**config.mk**
```make
export PLATFORM = asap7
export DESIGN_NAME = interrupt_controller
export DESIGN_NICKNAME = d
export VERILOG_FILES = /design/src/rtl/interrupt_controller_pkg.sv /design/src/rtl/int_priority_pick.sv /design/src/rtl/interrupt_controller.sv
export SDC_FILE = /design/constraint.sdc
export NUM_CORES = 1
export LEC_CHECK = 0
export ABC_AREA = 0
export BUFFER_PORTS_ARGS = -buffer_cell BUFx2_ASAP7_75t_R
export CAP_MARGIN = 20
export CORE_ASPECT_RATIO = 0.8
export CORE_MARGIN = 1
export CORE_UTILIZATION = 46
export CORNER = BC
export CTS_CLUSTER_DIAMETER = 5
export DETAILED_ROUTE_END_ITERATION = 10
export GPL_TIMING_DRIVEN = 0
export PLACE_DENSITY = 0.86
export SYNTH_ARGS = -nofsm -noshare
export SYNTH_HDL_FRONTEND = slang
export SYNTH_SLANG_ARGS = --single-unit
export TNS_END_PERCENT = 50
```
**constraint.sdc**
```tcl
# times in ps, capacitances in fF
create_clock -name clk -period 160 [get_ports clk]
set_input_delay 24 -clock clk [delete_from_list [all_inputs] [get_ports clk]]
set_output_delay 24 -clock clk [all_outputs]
set_load 2 [all_outputs]
```
**src/rtl/interrupt_controller_pkg.sv**
```systemverilog
// Shared definitions for the interrupt controller and the CPU control unit.
// Latency: n/a (types and constants only).
// Backpressure: n/a.
package interrupt_controller_pkg;

    // Default sizing. The CPU control unit decodes irq_mode using the same
    // values, so change them here rather than at an instantiation.
    localparam int INTC_N_SRC  = 4;
    localparam int INTC_MODE_W = 3;

    // FSM state codes; 2'd3 is illegal and recovers to IDLE.
    localparam logic [1:0] INTC_IDLE = 2'd0;
    localparam logic [1:0] INTC_REQ  = 2'd1;
    localparam logic [1:0] INTC_SVC  = 2'd2;

    typedef enum logic [1:0] {
        ST_IDLE = INTC_IDLE,
        ST_REQ  = INTC_REQ,
        ST_SVC  = INTC_SVC
    } intc_state_t;

    // Width of a source index, kept at least one bit wide.
    function automatic int intc_id_w(input int n_src);
        return (n_src > 1) ? $clog2(n_src) : 1;
    endfunction

endpackage

```
**src/rtl/int_priority_pick.sv**
```systemverilog
// Fixed-priority picker: lowest set index of elig wins, with its mode slice.
// Latency: combinational, zero cycles.
// Backpressure: none; pure function of its inputs.
//
// Ports:
//   elig     in   N_SRC          eligible (pending and unmasked) sources
//   mode_bus in   N_SRC*MODE_W   per-source mode codes
//   any      out  1              at least one source eligible
//   id       out  ID_W           index of the winning source (0 if none)
//   mode     out  MODE_W         mode of the winning source (0 if none)
module int_priority_pick
    import interrupt_controller_pkg::*;
#(
    parameter int N_SRC  = INTC_N_SRC,
    parameter int MODE_W = INTC_MODE_W,
    parameter int ID_W   = intc_id_w(INTC_N_SRC)
) (
    input  logic [N_SRC-1:0]        elig,
    input  logic [N_SRC*MODE_W-1:0] mode_bus,
    output logic                    any,
    output logic [ID_W-1:0]         id,
    output logic [MODE_W-1:0]       mode
);

    // Scan from the highest index downward so the lowest set index is the
    // last assignment and therefore wins.
    always_comb begin
        any  = 1'b0;
        id   = '0;
        mode = '0;
        for (int i = N_SRC - 1; i >= 0; i--) begin
            if (elig[i]) begin
                any  = 1'b1;
                id   = ID_W'(i);
                mode = mode_bus[i*MODE_W +: MODE_W];
            end
        end
    end

endmodule

```
**src/rtl/interrupt_controller.sv**
```systemverilog
// Edge-captured, maskable, fixed-priority interrupt sequencer with irq/int_ack/eoi handshake.
// Latency: request line first sampled high at edge k -> pending at k -> irq=1 after edge k+1.
// Backpressure: one request presented at a time; later events wait in pending until eoi.
//
// Ports:
//   clk, rst     clock and asynchronous active-high reset
//   irq_in       raw level request lines (rising edge = new event)
//   mode_bus     per-source mode codes, source i at [i*MODE_W +: MODE_W]
//   en_int       global interrupt enable
//   mask_we/mask_wdata  mask register write (1 = masked)
//   int_ack/eoi  CPU accept and end-of-interrupt pulses
//   irq, irq_id, irq_mode  registered request, source index and mode to the CPU
//   busy         handler in service
//   pending/mask status readback
module interrupt_controller
    import interrupt_controller_pkg::*;
#(
    parameter int N_SRC  = INTC_N_SRC,
    parameter int MODE_W = INTC_MODE_W,
    parameter int ID_W   = intc_id_w(N_SRC)
) (
    input  logic                    clk,
    input  logic                    rst,
    input  logic [N_SRC-1:0]        irq_in,
    input  logic [N_SRC*MODE_W-1:0] mode_bus,
    input  logic                    en_int,
    input  logic                    mask_we,
    input  logic [N_SRC-1:0]        mask_wdata,
    input  logic                    int_ack,
    input  logic                    eoi,
    output logic                    irq,
    output logic [ID_W-1:0]         irq_id,
    output logic [MODE_W-1:0]       irq_mode,
    output logic                    busy,
    output logic [N_SRC-1:0]        pending,
    output logic [N_SRC-1:0]        mask
);

    intc_state_t        state;
    logic [N_SRC-1:0]   irq_d;
    logic [N_SRC-1:0]   rise;
    logic [N_SRC-1:0]   ack_clr;
    logic [N_SRC-1:0]   elig;
    logic               pick_any;
    logic [ID_W-1:0]    pick_id;
    logic [MODE_W-1:0]  pick_mode;

    assign rise = irq_in & ~irq_d;
    assign elig = pending & ~mask;

    // Accepting a request retires its pending bit.
    always_comb begin
        ack_clr = '0;
        if (state == ST_REQ && int_ack) begin
            ack_clr[irq_id] = 1'b1;
        end
    end

    int_priority_pick #(
        .N_SRC  (N_SRC),
        .MODE_W (MODE_W),
        .ID_W   (ID_W)
    ) u_pick (
        .elig     (elig),
        .mode_bus (mode_bus),
        .any      (pick_any),
        .id       (pick_id),
        .mode     (pick_mode)
    );

    // Edge detect, pending and mask. A new edge beats a same-cycle clear so
    // an event arriving during the ack is not lost.
    always_ff @(posedge clk or posedge rst) begin
        if (rst) begin
            irq_d   <= '0;
            pending <= '0;
            mask    <= '0;
        end else begin
            irq_d   <= irq_in;
            pending <= (pending & ~ack_clr) | rise;
            if (mask_we) begin
                mask <= mask_wdata;
            end
        end
    end

    // Sequencer. The presented id/mode are frozen once in REQ so the CPU
    // never sees the request change under it; no preemption.
    always_ff @(posedge clk or posedge rst) begin
        if (rst) begin
            state    <= ST_IDLE;
            irq      <= 1'b0;
            irq_id   <= '0;
            irq_mode <= '0;
            busy     <= 1'b0;
        end else begin
            case (state)
                ST_IDLE: begin
                    if (en_int && pick_any) begin
                        state    <= ST_REQ;
                        irq      <= 1'b1;
                        irq_id   <= pick_id;
                        irq_mode <= pick_mode;
                    end
                end
                ST_REQ: begin
                    if (int_ack) begin
                        state <= ST_SVC;
                        irq   <= 1'b0;
                        busy  <= 1'b1;
                    end else if (!en_int || mask[irq_id]) begin
                        // Withdraw; the source stays pending for later.
                        state <= ST_IDLE;
                        irq   <= 1'b0;
                    end
                end
                ST_SVC: begin
                    if (eoi) begin
                        state <= ST_IDLE;
                        busy  <= 1'b0;
                    end
                end
                default: begin
                    state    <= ST_IDLE;
                    irq      <= 1'b0;
                    irq_id   <= '0;
                    irq_mode <= '0;
                    busy     <= 1'b0;
                end
            endcase
        end
    end

endmodule

```
# Word level (Yosys, flattened, before mapping)
# Cells that the tools add are included.
[op_classes]
bitwise = 10
n_eq_ne = 6
n_mux = 33
reduce_logical = 11
order_cmp = 2
[ops]
columns = ["operator", "n"]
rows = [
  ["$mux 2", 9],
  ["$mux 3", 5],
  ["$and 4x4->4", 3],
  ["$not 4->4", 3],
  ["$mux 1", 11],
  ["$reduce_and 3->1", 3],
  ["$ne 2x2->1 const B", 3],
  ["$pmux 1 s3", 2],
  ["$pmux 2 s3", 1],
  ["$pmux 3 s2", 1],
  ["$mux 4", 1],
  ["$or 4x4->4", 1],
  ["$pmux 2 s2", 1],
  ["$logic_and 1x1->1", 3],
  ["$lt 2x3->1 const B", 1],
  ["$ne 3x2->1 const B", 1],
  ["$not 1->1", 3],
  ["$bmux 1 s2", 1],
  ["$demux 1 s2", 1],
  ["$eq 2x1->1 const B", 1],
  ["$eq 2x2->1 const B", 1],
  ["$ge 2x1->1 const B", 1],
  ["$logic_not 2->1", 1],
  ["$reduce_and 2->1", 1],
  ["3 further kinds", 3],
]
[totals]
elab_cells = 70
register_bits = 21
input_bits = 26

# Longest topological paths before layout
# Gate-level depths: netlist of run 1.
[depth]
ltp_word = 9
depth_mapped = 6
depth_no_buf = 5

# Cells and area by module
# A second synthesis of run 1 with hierarchy kept.
[hier_totals]
hier_cells = 115
hier_area_um2 = 16.082
[by_module_without_submodules]
columns = ["mod", "n_inst", "seq_area_each_um2", "cells_per_inst", "area_each_um2"]
rows = [
  ["interrupt_controller", 1, 7.961, 88, 13.661],
  ["int_priority_pick", 1, 0.000, 27, 2.420],
]

# Worst setup path after synthesis of run 1
# Ideal clock, no wire load.
[synth_timing]
path_type = "register to register"
startpoint = "register irq_id[1]"
endpoint = "register irq"
setup_time_ps = 14.7
arrival_time_ps = 147.0
setup_slack_ps = -1.7
path_stages_with_launch = 6
required_ps = 145.3
path_buffers = 0
cell_sequence = "DFFASRHQNx1 > INVx3 > OA211x2 > NOR2x1 > AND5x1 > OA22x2"
[synth_via]
elab_chain_cells = 5
[synth_lines]
columns = ["item", "line_no", "source"]
rows = [
  ["start: declaration", "interrupt_controller.sv:32", "output logic [ID_W-1:0] irq_id,"],
  ["start signal: assignment", "interrupt_controller.sv:102", "irq_id <= pick_id;"],
  ["$bmux 1 s2", "interrupt_controller.sv:111", "end else if (!en_int || mask[irq_id]) begin"],
  ["$mux 1 (implied by the code)", "interrupt_controller.sv:111", ""],
  ["$logic_or 1x1->1", "interrupt_controller.sv:111", ""],
  ["$ne 3x2->1 (no source line)", "n/a", ""],
  ["$reduce_and 3->1 (no source line)", "n/a", ""],
  ["end signal: assignment", "interrupt_controller.sv:109", "irq <= 1'b0;"],
  ["end signal: assignment", "interrupt_controller.sv:114", "irq <= 1'b0;"],
  ["end signal: assignment", "interrupt_controller.sv:125", "irq <= 1'b0;"],
  ["end: declaration", "interrupt_controller.sv:31", "output logic irq,"],
]
# No other way between the ends. The select of a mux whose other input is x is not followed.
# A chain may end at the register's enable or synchronous reset.

# Worst setup path after layout of run 1
# Ends and elaborated chain as after synthesis.

==> impl_metrics.toml, run 1 <==
[worst_hold_path]
min-delay-path-class = "in2reg"
worstHoldStart = "eoi"
hold_depth = 3
hold_end = "state[1]$_DFFE_PP0P_"

[cells_and_area]
seq_area_um2 = 7.96
fin_nets = 212
nFillCells = 159
multi_input_area_um2 = 6.14
areaGrowthSynthToFinish_pct = 41.7
drive_gt1_share_pct = 46.5
design_area_um2 = 22.0
n_antenna_cell = 0

[yosys]
ys_seq_area_share_pct = 51.2
netlist_area_um2 = 15.5
synth_seq_cells = 21
synthCells = 105
ys_types = 25
synth.avg_cell_area_um2 = 0.148
yosys_warnings = 1

[clock_tree]
clockBufferDepth = 2
h-tree-depth = 1
clkSinkCount = 21
cts_buffers = 3
clk_latency_ps = 35
cts_root_buf = "BUFx2"
clkTransAtPathRegs_ps = 26
cts_tree = "built"

[floorplanning]
row_count = 18
die_y_um = 7.20
die_area_um2 = 61.2
coreArea_um2 = 31.2
die_x_um = 8.50
initial_core_util_pct = 49.8
ios = 41

[route]
drtPass1Iterations = 2
drc_errors = 0
wl_um = 343
drtIter0Drc = 20
drt.antenna.violating_nets = 0
viasPerCell = 6.02
avgRoutedWirePerCell_um = 1.55
vias = 1330

[timing]
slew_headroom_pct = 59.3
rsz0062_at_grt = "yes"
drv_slew = 0
tightest_slew_ps = 130
min_period_ps = 160
hold_violations = 0
fin_crit_sh_pct = 99.8
fmax_mhz = 6270
setup_viol = 0
fin_skew_ps = 2.43

[worst_setup_path]
cp_data_required_time_ps = 185
r2r_start = "irq_id[1]$_DFFE_PP0P_"
reg2reg_to = "irq$_DFFE_PP0P_"
cp_data_arrival_time_ps = 184
worstSetupPathType = "reg2reg"
cp-end-kind = "flop"
r2r_cells = 5
crit_fanout = 4
cp-start-kind = "flop"
regToRegSetupSlack_ps = 0.4

[placement]
dpl.hpwl_um = 261
gp_routability_congestion = 0.517
portBuffers = 39
placed_area_um2 = 20.3

[global_routing]
grt_overflow = 0
grt_use_total_pct = 7.12
grt_pass1_vias = 1253
grt_pass1_wl_um = 545
grt_max_degree = 22

[job]
drv_cap = 0

[pwr]
powerDensity_mw_per_mm2 = 38200
power.leakage_nw = 10.2
total_power_uw = 841
ir_drop_mv = 8.93

[run_status]
status = "completed"
cell type report:
class	instances	share of cell area, %
flip-flops and latches	21	36.2
clock buffers	4	1.32
inverters	24	5.17
tie cells	21	4.17
plain buffers	3	1.39
multi-input cells	56	27.9
repair buffers	56	19.1
well taps	36	4.77
power breakdown:
group | internal [mW] | total, mW | switching (mW) | leakage (nW)
sequential | 0.261 | 0.295 | 0.0344 | 2.52
clock | 0.0335 | 0.0926 | 0.0590 | 0.174
combinational | 0.236 | 0.453 | 0.218 | 7.50
total | 0.530 | 0.841 | 0.311 | 10.2
worst max path at each step:
stage | start | end | slack [ps] | cells past startpoint
6_report | irq_id[1]$_DFFE_PP0P_ | irq$_DFFE_PP0P_ | 0.4 | 5
5_1_grt | irq_id[0]$_DFFE_PP0P_ | irq$_DFFE_PP0P_ | -2 | 6
4_1_cts | state[0]$_DFFE_PP0P_ | irq_mode[2]$_DFFE_PP0P_ | -1 | 5
3_5_place_dp | state[1]$_DFFE_PP0P_ | irq_id[0]$_DFFE_PP0P_ | -3 | 5
3_3_place_gp | state[1]$_DFFE_PP0P_ | irq_id[0]$_DFFE_PP0P_ | -3 | 5
2_1_floorplan | irq_id[1]$_DFFE_PP0P_ | irq$_DFFE_PP0P_ | 1 | 5
metrics by stage:
stage | hold slack [ps] | setup slack [ps] | cells | TNS (ps) | utilization, %
finish | 3.03 | 0.389 | 221 | 0 | 70.5
global route | 2.77 | -2.24 | 221 | -6.88 | 70.5
CTS | 3.51 | -1.10 | 215 | -1.10 | 68.7
detailed placement | 26.2 | -3.42 | 200 | -6.08 | 65.0
global placement | 25.9 | -2.97 | 200 | -5.35 | 65.0
floorplan | 14.0 | 1.13 | 125 | 0 | -
routing by layer:
layer	global-route usage [%]	wire, um	up-vias
M5	1.54	10	0
M6	0	0	0
M7	0	0	-
M1	-	-	505
M3	14.4	158	112
M2	14.1	116	702
M4	4.98	57	11
cell families after synthesis:
kind of cell | share of synthesized area (%)
and+or+nand+nor | 14.4
AOI/OAI and AO/OA | 25.0
DFF | 51.2
other | 0.281
buffers and inverters | 9.10
sequential cells by signal, summed over array words and instances (netlist names):
register	cells
busy	1
irq_id	2
state	2
pending	4
irq_mode	3
mask	4
irq_d	4
irq	1
cell usage in the layout (no fill, tap or decap), drive strengths merged, types with 2 or more instances in the layout:
cell and n:
OR3 2, AO21 3, BUF 63, OA211 3
INV 24, DFFASRHQN 21, NAND2 11, AO221 4
OR5 4, AO32 4, TIEHI 21, AO22 5
OA21 7, AND3 2, AND2 2, OA22 4
synthesized netlist by cell type:
master	number	area, um2
INVx3	1	0.0729
OAI21x1	1	0.117
BUFx2	1	0.0729
OA22x2	4	0.583
BUFx3	1	0.0875
OR5x1	4	0.467
OA211x2	3	0.350
AND5x1	1	0.117
AND3x1	2	0.175
AO32x1	4	0.467
OR2x2	1	0.0875
AO22x1	5	0.656
DFFASRHQNx1	21	7.96
NOR2x1	1	0.0875
AOI22x1	1	0.146
BUFx6f	1	0.146
AND2x2	2	0.175
AO221x1	4	0.583
INVx2	2	0.117
NAND2x1	11	0.962
TIEHIx1	1	0.0437
AO21x1	3	0.262
INVx1	21	0.919
OR3x1	2	0.175
OA21x2	7	0.714
repair_timing:
item                       in CTS  in global routing
setup buffers                   3                  6
hold buffers                    8                  0
gates cloned                    0                  0
gates resized for setup         1                  2
hold endpoints to repair        4                  0
pin swaps                       3                  5
setup endpoints to repair       6                  6
worst max-delay path, stage by stage, from the launching register on:
cell and delay (ps):
DFFASRHQNx1 57, INVx3 10, OA211x2 29, NOR2x1 9
AND5x1 28, OA22x2 18
Note: power is estimated with default switching activity, not from simulation.
==> inputs of run 2 (changes only) <==
==> constraint.sdc (replaced) <==
# times in ps, capacitances in fF
create_clock -name clk -period 160 [get_ports clk]
set_input_delay 16 -clock clk [delete_from_list [all_inputs] [get_ports clk]]
set_output_delay 16 -clock clk [all_outputs]
set_load 2 [all_outputs]
==> run 2 against run 1 <==
Non-clock buffer count up 5. Global-route usage grew 0.11 points. Power up 0.58%. Register-to-register slack is essentially flat. Largest power group unchanged. Via count rose by 1.4%. Clock power is essentially flat. Sequential share of layout area decreased by 0.59 points.
==> impl_metrics.toml, run 2 (synthesis gave the netlist of run 1 again) <==
[run_status]
status = "completed"

[pwr]
switching_share_pct = 37.1
pwr-share-clk_pct = 11.0
powerDensity_mw_per_mm2 = 37800
comb_power_share_pct = 54.1
power.leakage_nw = 10.4
power_frac_seq_pct = 34.9
power_switching_uw = 314
p_int_uw = 532
ir_drop_mv = 8.33
total_power_uw = 846

[timing]
fin_skew_ps = 2.66
fmax_mhz = 6310
fin_crit_sh_pct = 99.1
min_period_ps = 158
hold_violations = 0
drv_slew = 0
tightest_slew_ps = 130
rsz0062_at_grt = "yes"
finalHoldWorstSlack_ps = 3.15
setup_viol = 0
slew_headroom_pct = 59.3

[job]
drv_cap = 0

[clock_tree]
clk_latency_ps = 35
clockBufferDepth = 2
clkTransAtPathRegs_ps = 26
cts_tree = "built"
cts_buffers = 3
cts_root_buf = "BUFx2"
clkSinkCount = 21
h-tree-depth = 1

[route]
avgRoutedWirePerCell_um = 1.58
vias = 1349
drtPass1Iterations = 4
drt.antenna.violating_nets = 0
drc_errors = 0
viasPerCell = 5.97
wl_um = 358
drtIter0Drc = 20

[worst_hold_path]
min-delay-path-class = "in2reg"
hold_end = "irq_d[3]$_DFF_PP0_"
hold_depth = 3
worstHoldStart = "irq_in[3]"

[worst_setup_path]
cp_data_arrival_time_ps = 183
cp-end-kind = "flop"
r2r_cells = 6
worstSetupPathType = "reg2reg"
crit_chain = "BUFx6f > NAND2x1 > OA211x2 > NOR2x1 > AND5x1 > OA22x2"
cp_data_required_time_ps = 185
crit_path_top_delay_cell = "DFFASRHQNx1"
crit_fanout = 6
reg2reg_to = "irq$_DFFE_PP0P_"
regToRegSetupSlack_ps = 2
r2r_start = "irq_id[0]$_DFFE_PP0P_"
critPathLaunch = "irq_id[0]$_DFFE_PP0P_"
cp-start-kind = "flop"
cpPeakStageDelay_ps = 46

[cells_and_area]
areaGrowthSynthToFinish_pct = 44.0
multi_input_area_um2 = 6.14
layout_common_cells = "BUFx2 (57), DFFASRHQNx1 (21), TIEHIx1 (21)"
n_antenna_cell = 0
drive_gt1_share_pct = 47.9
final_common_cell = "BUFx2"
seq_area_um2 = 7.96
final_cell_count_no_fill = 226
nFillCells = 159
largestRegisters = "irq_d (4), mask (4), pending (4)"
fin_nets = 217
design_area_um2 = 22.4

[placement]
dpl.hpwl_um = 261
placed_cells = 200
gp_routability_congestion = 0.517
portBuffers = 39
placed_area_um2 = 20.3

[global_routing]
grt_overflow = 0
grt_pass1_wl_um = 556
grt_pass1_vias = 1283
grt_use_total_pct = 7.24
grt_max_degree = 22

[floorplanning]
ios = 41
die_y_um = 7.20
row_count = 18
die_x_um = 8.50
coreArea_um2 = 31.2
die_area_um2 = 61.2
initial_core_util_pct = 49.8
## run 2: cell types whose count changed in the layout (fill, tap and decap cells not counted), sizes merged
cell	change
BUF	+5
## run 2: timing repair
action                                  CTS  global route
resized for setup                         1             2
endpoints found under the hold margin    12             1
setup buffers                             3             6
hold buffers                             12             1
pin swaps                                 4             7
endpoints found under the setup margin    6             6
## run 2: per-layer routing
layer  up-vias  routed length [um]  global-route usage [%]
M7           -                   0                       0
M6           0                   0                       0
M5           0                  13                    1.76
M4          11                  55                    4.91
M3          98                 170                    15.1
M2         725                 119                    13.7
M1         515                   -                       -
## run 2: per-stage QoR
step / setup slack (ps) / TNS, ps / utilization [%]
finish: 1.51 / 0 / 71.7
global route: -1.25 / -3.44 / 71.7
CTS: -1.10 / -1.10 / 69.7
detailed placement: -3.42 / -6.08 / 65.0
global placement: -2.97 / -5.35 / 65.0
floorplan: 1.13 / 0 / -
## run 2: area by class of cell
cell class | instances | area share, %
plain buffers | 3 | 1.37
clock buffers | 4 | 1.30
inverters | 24 | 5.08
multi-input cells | 56 | 27.4
flip-flops and latches | 21 | 35.6
well taps | 36 | 4.69
tie cells | 21 | 4.10
repair buffers | 61 | 20.5
## run 2: critical path, delay by kind of cell (launching register included)
family          cells  cell delay (ps)
flops               1               46
simple gates        3               42
compound gates      2               44
buf+inv             1               16
## run 2: power groups by stage
stage	Clock (mW)	Sequential, mW	Combinational, mW
2_1_floorplan	0	0.300	0.291
3_3_place_gp	0	0.304	0.377
3_5_place_dp	0	0.305	0.383
4_1_cts	0.0925	0.295	0.414
5_1_grt	0.0994	0.298	0.475
6_report	0.0929	0.295	0.458
## run 2: worst max path at each step
stage,endpoint,slack (ps),depth (start not counted)
detailed placement,irq_id[0]$_DFFE_PP0P_,-3,5
global route,irq$_DFFE_PP0P_,-1,5
global placement,irq_id[0]$_DFFE_PP0P_,-3,5
floorplan,irq$_DFFE_PP0P_,1,5
CTS,irq_mode[2]$_DFFE_PP0P_,-1,5
finish,irq$_DFFE_PP0P_,2,6
